## config.mk

```make
export PLATFORM = ihp-sg13g2
export DESIGN_NAME = sweep_ctrl_flat
export DESIGN_NICKNAME = d
export VERILOG_FILES = /design/src/rtl/sweep_ctrl_if.sv /design/src/rtl/sweep_ctrl.sv /design/src/flat_wrapper.sv
export SDC_FILE = /design/constraint.sdc
export NUM_CORES = 1
export LEC_CHECK = 0
export BUFFER_PORTS_ARGS = -buffer_cell sg13g2_buf_2
export CAP_MARGIN = 20
export CORE_MARGIN = 20
export CORE_UTILIZATION = 50
export CTS_BUF_LIST = sg13g2_buf_4
export CTS_CLUSTER_SIZE = 8
export DETAILED_ROUTE_END_ITERATION = 7
export PLACE_DENSITY = 0.67
export RECOVER_POWER = 25
export SYNTH_ARGS = -nofsm -noshare
export SYNTH_HDL_FRONTEND = slang
export SYNTH_SLANG_ARGS = --single-unit
```

## constraint.sdc

```tcl
create_clock -name clk -period 3.15 [get_ports clk]
set_input_delay 0.315 -clock clk [delete_from_list [all_inputs] [get_ports clk]]
set_output_delay 0.315 -clock clk [all_outputs]
set_load 0.005 [all_outputs]
```

## src/rtl/sweep_ctrl_if.sv

```systemverilog
// sweep_ctrl_if
//   Bundles the command inputs and the sweep outputs of sweep_ctrl.
//   Command pulses (start, stop, step) are single-cycle strobes sampled
//   on the rising clock edge. There is no back-pressure: a pulse is either
//   acted on in the cycle it is seen or dropped, and it is never queued.
//   Priority within one cycle is stop > start > step.
//
//   Signals
//     start  : run / resume pulse
//     stop   : pause pulse, or clear to idle when already paused
//     step   : single advance pulse, honoured only while paused
//     speed  : 2-bit speed select, period = TICK_DIV >> speed
//     Q      : sweep value
//     dir    : 1 = counting up, 0 = counting down
//     tick   : one-cycle strobe when Q shows a new value
//     blink  : 50% duty run indicator
//     state  : controller state (0 idle, 1 run, 2 pause)
//
//   Modports
//     slave  : the controller (consumes commands, drives outputs)
//     master : the board side (drives commands, observes outputs)
interface sweep_ctrl_if;
    logic       start;
    logic       stop;
    logic       step;
    logic [1:0] speed;
    logic [2:0] Q;
    logic       dir;
    logic       tick;
    logic       blink;
    logic [1:0] state;

    modport slave (
        input  start, stop, step, speed,
        output Q, dir, tick, blink, state
    );

    modport master (
        output start, stop, step, speed,
        input  Q, dir, tick, blink, state
    );
endinterface

```

## src/rtl/sweep_ctrl.sv

```systemverilog
// sweep_ctrl
//   Run controller for a 3-bit ping-pong LED sweep. Divides the clock to
//   produce the sweep advance, sequences idle / run / pause, and applies a
//   2-bit speed select and single-step control.
//
//   Ports
//     clk  : system clock, rising edge
//     rst  : synchronous active-high reset
//     bus  : sweep_ctrl_if.slave (commands in, sweep outputs out)
//
//   Parameters
//     TICK_DIV : cycles per sweep step at speed 0, multiple of 8 and >= 8
//     MAX_VAL  : top value of the sweep (bottom is 0)
//
//   All outputs come straight from registers.
module sweep_ctrl #(
    parameter logic [31:0] TICK_DIV = 32'd50000000,
    parameter logic [2:0]  MAX_VAL  = 3'd7
) (
    input  logic        clk,
    input  logic        rst,
    sweep_ctrl_if.slave bus
);

    typedef enum logic [1:0] {
        IDLE  = 2'd0,
        RUN   = 2'd1,
        PAUSE = 2'd2
    } state_t;

    state_t      state_q, state_d;
    logic [2:0]  q_q, q_d, adv_q;
    logic        dir_q, dir_d, adv_dir;
    logic        tick_q, tick_d;
    logic        blink_q, blink_d;
    logic [31:0] div_q, div_d;
    logic [31:0] period, term, half;

    // Speed is applied live; a faster speed mid-period fires at once because
    // the terminal compare is >= rather than ==.
    assign period = TICK_DIV >> bus.speed;
    assign term   = period - 32'd1;
    assign half   = period >> 1;

    // Next sweep position, bouncing at 0 and MAX_VAL without repeating the end.
    always_comb begin
        adv_q   = q_q;
        adv_dir = dir_q;
        if (dir_q) begin
            if (q_q < MAX_VAL) begin
                adv_q = q_q + 3'd1;
            end else begin
                adv_q   = q_q - 3'd1;
                adv_dir = 1'b0;
            end
        end else begin
            if (q_q != 3'd0) begin
                adv_q = q_q - 3'd1;
            end else begin
                adv_q   = q_q + 3'd1;
                adv_dir = 1'b1;
            end
        end
    end

    always_comb begin
        state_d = state_q;
        q_d     = q_q;
        dir_d   = dir_q;
        div_d   = div_q;
        tick_d  = 1'b0;
        case (state_q)
            RUN: begin
                if (bus.stop) begin
                    // Stop outranks a tick due in the same cycle.
                    state_d = PAUSE;
                end else if (div_q >= term) begin
                    div_d  = 32'd0;
                    q_d    = adv_q;
                    dir_d  = adv_dir;
                    tick_d = 1'b1;
                end else begin
                    div_d = div_q + 32'd1;
                end
            end
            PAUSE: begin
                if (bus.stop) begin
                    state_d = IDLE;
                    q_d     = 3'd0;
                    dir_d   = 1'b1;
                    div_d   = 32'd0;
                end else if (bus.start) begin
                    // div_cnt resumes from where it froze.
                    state_d = RUN;
                end else if (bus.step) begin
                    q_d    = adv_q;
                    dir_d  = adv_dir;
                    tick_d = 1'b1;
                end
            end
            default: begin
                // IDLE, and the unused encoding which behaves as IDLE.
                state_d = IDLE;
                q_d     = 3'd0;
                dir_d   = 1'b1;
                div_d   = 32'd0;
                if (bus.start) begin
                    state_d = RUN;
                end
            end
        endcase
        // Registered alongside div_cnt so it lines up with the new count.
        blink_d = (state_d == RUN) && (div_d >= half);
    end

    always_ff @(posedge clk) begin
        if (rst) begin
            state_q <= IDLE;
            q_q     <= 3'd0;
            dir_q   <= 1'b1;
            div_q   <= 32'd0;
            tick_q  <= 1'b0;
            blink_q <= 1'b0;
        end else begin
            state_q <= state_d;
            q_q     <= q_d;
            dir_q   <= dir_d;
            div_q   <= div_d;
            tick_q  <= tick_d;
            blink_q <= blink_d;
        end
    end

    assign bus.Q     = q_q;
    assign bus.dir   = dir_q;
    assign bus.tick  = tick_q;
    assign bus.blink = blink_q;
    assign bus.state = state_q;

endmodule
```

## src/flat_wrapper.sv

```systemverilog
// flat-port wrapper written by rule: the top's interface ports become plain ports
module sweep_ctrl_flat 
#(
    parameter logic [31:0] TICK_DIV = 32'd50000000,
    parameter logic [2:0]  MAX_VAL  = 3'd7
)
  (clk, rst, bus_start, bus_stop, bus_step, bus_speed, bus_Q, bus_dir, bus_tick, bus_blink, bus_state);
  sweep_ctrl_if bus_i ();
  input  logic clk;
  input  logic rst;
  input wire logic [$bits(bus_i.start)-1:0] bus_start;
  input wire logic [$bits(bus_i.stop)-1:0] bus_stop;
  input wire logic [$bits(bus_i.step)-1:0] bus_step;
  input wire logic [$bits(bus_i.speed)-1:0] bus_speed;
  output wire logic [$bits(bus_i.Q)-1:0] bus_Q;
  output wire logic [$bits(bus_i.dir)-1:0] bus_dir;
  output wire logic [$bits(bus_i.tick)-1:0] bus_tick;
  output wire logic [$bits(bus_i.blink)-1:0] bus_blink;
  output wire logic [$bits(bus_i.state)-1:0] bus_state;
  assign bus_i.start = bus_start;
  assign bus_i.stop = bus_stop;
  assign bus_i.step = bus_step;
  assign bus_i.speed = bus_speed;
  assign bus_Q = bus_i.Q;
  assign bus_dir = bus_i.dir;
  assign bus_tick = bus_i.tick;
  assign bus_blink = bus_i.blink;
  assign bus_state = bus_i.state;
  sweep_ctrl #(.TICK_DIV(TICK_DIV), .MAX_VAL(MAX_VAL)) u_core (.clk(clk), .rst(rst), .bus(bus_i));
endmodule
```

==> impl_metrics.tcl <==
set metrics [dict create \
    drt-total-wl_mm 13.40 \
    required_ns 3.27 \
    rr_worst_depth 14 \
    std_cell_rows 29 \
    syn_inst 502 \
    slew_violations 0 \
    die_h_microns 154.6 \
    yosysTopAreaCellShare 0.2986 \
    cp.depth 15 \
    grt_max_degree 9 \
    cts_num_sinks 40 \
    die_w_microns 154.6 \
    syn2layout_area_growth_pct 0.9124 \
    yosysSeqAreaShare 0.2986 \
    top_level_ports 15 \
    postCtsSetupBuffers 0 \
    final_cell_mix "56 x nor2_1, 56 x o21ai_1, 53 x buf_1" \
    end_kind "register" \
    grt_pass1_vias 3502 \
    path_class "input pin to register" \
    finalHoldViolCount 0 \
    n_tap_cell 0 \
    critPathBufInv 4 \
    ys.flop_type "dfrbpq_1" \
    nets 564 \
    timing.critical_path.mode_cell "a221oi_1" \
    ant_nets 0 \
    timing.rr.end "u_core.bus.blink$_SDFF_PP0_" \
    ys_ff_latch 40 \
    finalSetupTns_ns 0 \
    ys.warnings.count 1 \
    start_util 0.5241 \
    drv_cap 0 \
    min_from "u_core.div_q[31]$_SDFF_PP0_" \
    max_stage_delay_ns 0.35 \
    rsz0062_at_grt "false" \
    r2r_setup_slack_ns 0.74 \
    gp_congestion 0.4838 \
    skew_ns 0.008805 \
    hp-class "register to register" \
    reg2reg_from "u_core.div_q[17]$_SDFF_PP0_" \
    avgViaCountPerCell 6.777 \
    grt_overflow 0 \
    setup_viol 0 \
    post_synth.cell_area_avg_sq_um 13.07 \
    path_clk_slew_ns 0.04 \
    cts_hold_buffers 0 \
    place_hpwl_mm 10.76 \
    drv_fanout 0 \
    worstPathMaxFanout 8 \
    syn_area_sq_mm 0.006563 \
    wl_metal3_mm 5.898 \
    fmax_ghz 0.4045 \
    grt_usage 0.07649 \
    synth_largest_area_cell "dfrbpq_1" \
    cp.arrival_ns 2.60 \
    antenna_found_initial 0 \
    wl_per_cell_microns 24.14 \
    ir_drop_v 0.002149 \
    wl_metal2_mm 6.491 \
    final.min_clock_period_ns 2.472 \
    synthTopCellsByArea "dfrbpq_1 30%, o21ai_1 7.7%, nor2_1 6.2%" \
    final_layout_size_suffix_gt1_frac 0.05045 \
    slew_headroom 0.8591 \
    htreeDepth 3 \
    clkLatencyLatePin_ns 0.24 \
    firstDrtPassIters 4 \
    start_kind "input pin" \
    power_density_mw_per_mm2 153.7 \
    status "finished clean" \
    finalCritPeriodShare 0.7848 \
    cts_tree "built" \
    tightestPinTransition_ns 0.3532 \
    root_buffer "buf_4" \
    utilization 0.5288 \
    cpLargestDelayFamily "compound AO/OA/AOI/OAI gates" \
    cts_resized 0 \
    drt_iter0_drc 324 \
    cpMaxStageDelayCell "a221oi_1" \
    drcViolationCount 0 \
    grt_pass1_wl_mm 21.28 \
    portBuffers 14 \
    via_count 3761 \
    crit_end "u_core.bus.blink$_SDFF_PP0_" \
    p_leak_nw 382.9 \
    die-area_sq_mm 0.02389 \
    core_area_sq_mm 0.01252 \
    cp-startpoint "bus_speed[1]" \
    dr.max_layer_used "Metal5" \
    n_antenna_cell 0 \
    path_cells "buf_2, buf_2, buf_1, nand3_1, a22oi_1, a221oi_1, a221oi_1, buf_1, o21ai_1, a221oi_1, nand4_1, and4_1, or4_1, a22oi_1, nor2_1" \
    synthDistinctLibCells 38 \
    clk_path_buf_depth 2 \
    wl_metal4_microns 975 \
    cts_made_buffers 9 \
]
## routing by layer
metal	GRT usage	vias to the layer above
Metal5	0	-
Metal4	0.004050	5
Metal3	0.1210	189
Metal2	0.1896	1692
Metal1	-	1875
## area by class of cell
type	instances	area [sq um]
tie cells	40	290.3
multi-input cells	387	3689
fillers	763	5900
inverters	19	105.2
clock buffers	9	130.6
repair buffers	60	448.2
flip-flops and latches	40	1960
## where the power goes
part / total, W / internal [W] / switching, W
combinational: 0.000107 / 0.0000333 / 0.0000741
clock: 0.000217 / 0.000105 / 0.000112
sequential: 0.000693 / 0.000690 / 0.00000359
## flip-flops by register name, indices dropped and copies added, names as in the netlist
signal,flops
u_core.bus.dir,1
u_core.bus.Q,3
u_core.bus.blink,1
u_core.bus.tick,1
u_core.bus.state,2
u_core.div_q,32
## Yosys cell counts (8+ instances only)
| cell | instances |
|---|---|
| buf_8 | 11 |
| nor3_1 | 12 |
| a21o_1 | 8 |
| dfrbpq_1 | 40 |
| a21oi_1 | 43 |
| o21ai_1 | 56 |
| or2_1 | 8 |
| buf_4 | 12 |
| nand2_1 | 39 |
| buf_1 | 17 |
| nand3_1 | 30 |
| nor2_1 | 56 |
| and2_1 | 27 |
| inv_1 | 18 |
| a22oi_1 | 18 |
| buf_2 | 12 |
| a221oi_1 | 8 |
| nand4_1 | 32 |
## cells by family after synthesis
group | Yosys count | share of synthesized area
compound gates | 137 | 0.2087
xor+xnor | 3 | 0.006636
buf+inv | 74 | 0.1383
flops | 40 | 0.2986
mux | 2 | 0.005530
other cells | 1 | 0.001106
simple gates | 245 | 0.3412
## per-stage QoR
step | instances | setup slack [ns] | power (W) | hold slack (ns) | instance area, sq um
after floorplan | 541 | 1.110 | 0.0007929 | 0.2545 | 6846
after global placement | 546 | 0.6000 | 0.0008071 | 0.2642 | 6506
after detailed placement | 546 | 0.4927 | 0.0008071 | 0.2707 | 6506
after CTS | 555 | 0.7448 | 0.001023 | 0.2814 | 6637
after global routing | 555 | 0.5506 | 0.001055 | 0.2938 | 6623
final | 555 | 0.6780 | 0.001018 | 0.2775 | 6623
## worst register-to-register path, stage by stage (launching register included)
cell	delay (ns)
dfrbpq_1	0.23
buf_1	0.15
nand2b_1	0.10
nand4_1	0.12
a21oi_1	0.11
o21ai_1	0.07
a221oi_1	0.31
buf_1	0.23
o21ai_1	0.11
a221oi_1	0.24
nand4_1	0.17
and4_1	0.12
or4_1	0.20
a22oi_1	0.08
nor2_1	0.05
## how the worst min path moves through the flow
stage                                        to  depth (start not counted)
global placement    u_core.div_q[29]$_SDFF_PP0_                          1
CTS                 u_core.div_q[31]$_SDFF_PP0_                          1
detailed placement  u_core.div_q[31]$_SDFF_PP0_                          1
finish              u_core.div_q[31]$_SDFF_PP0_                          1
global route        u_core.div_q[27]$_SDFF_PP0_                          1
floorplan           u_core.div_q[29]$_SDFF_PP0_                          1
Note: power is estimated with default switching activity, not from simulation.
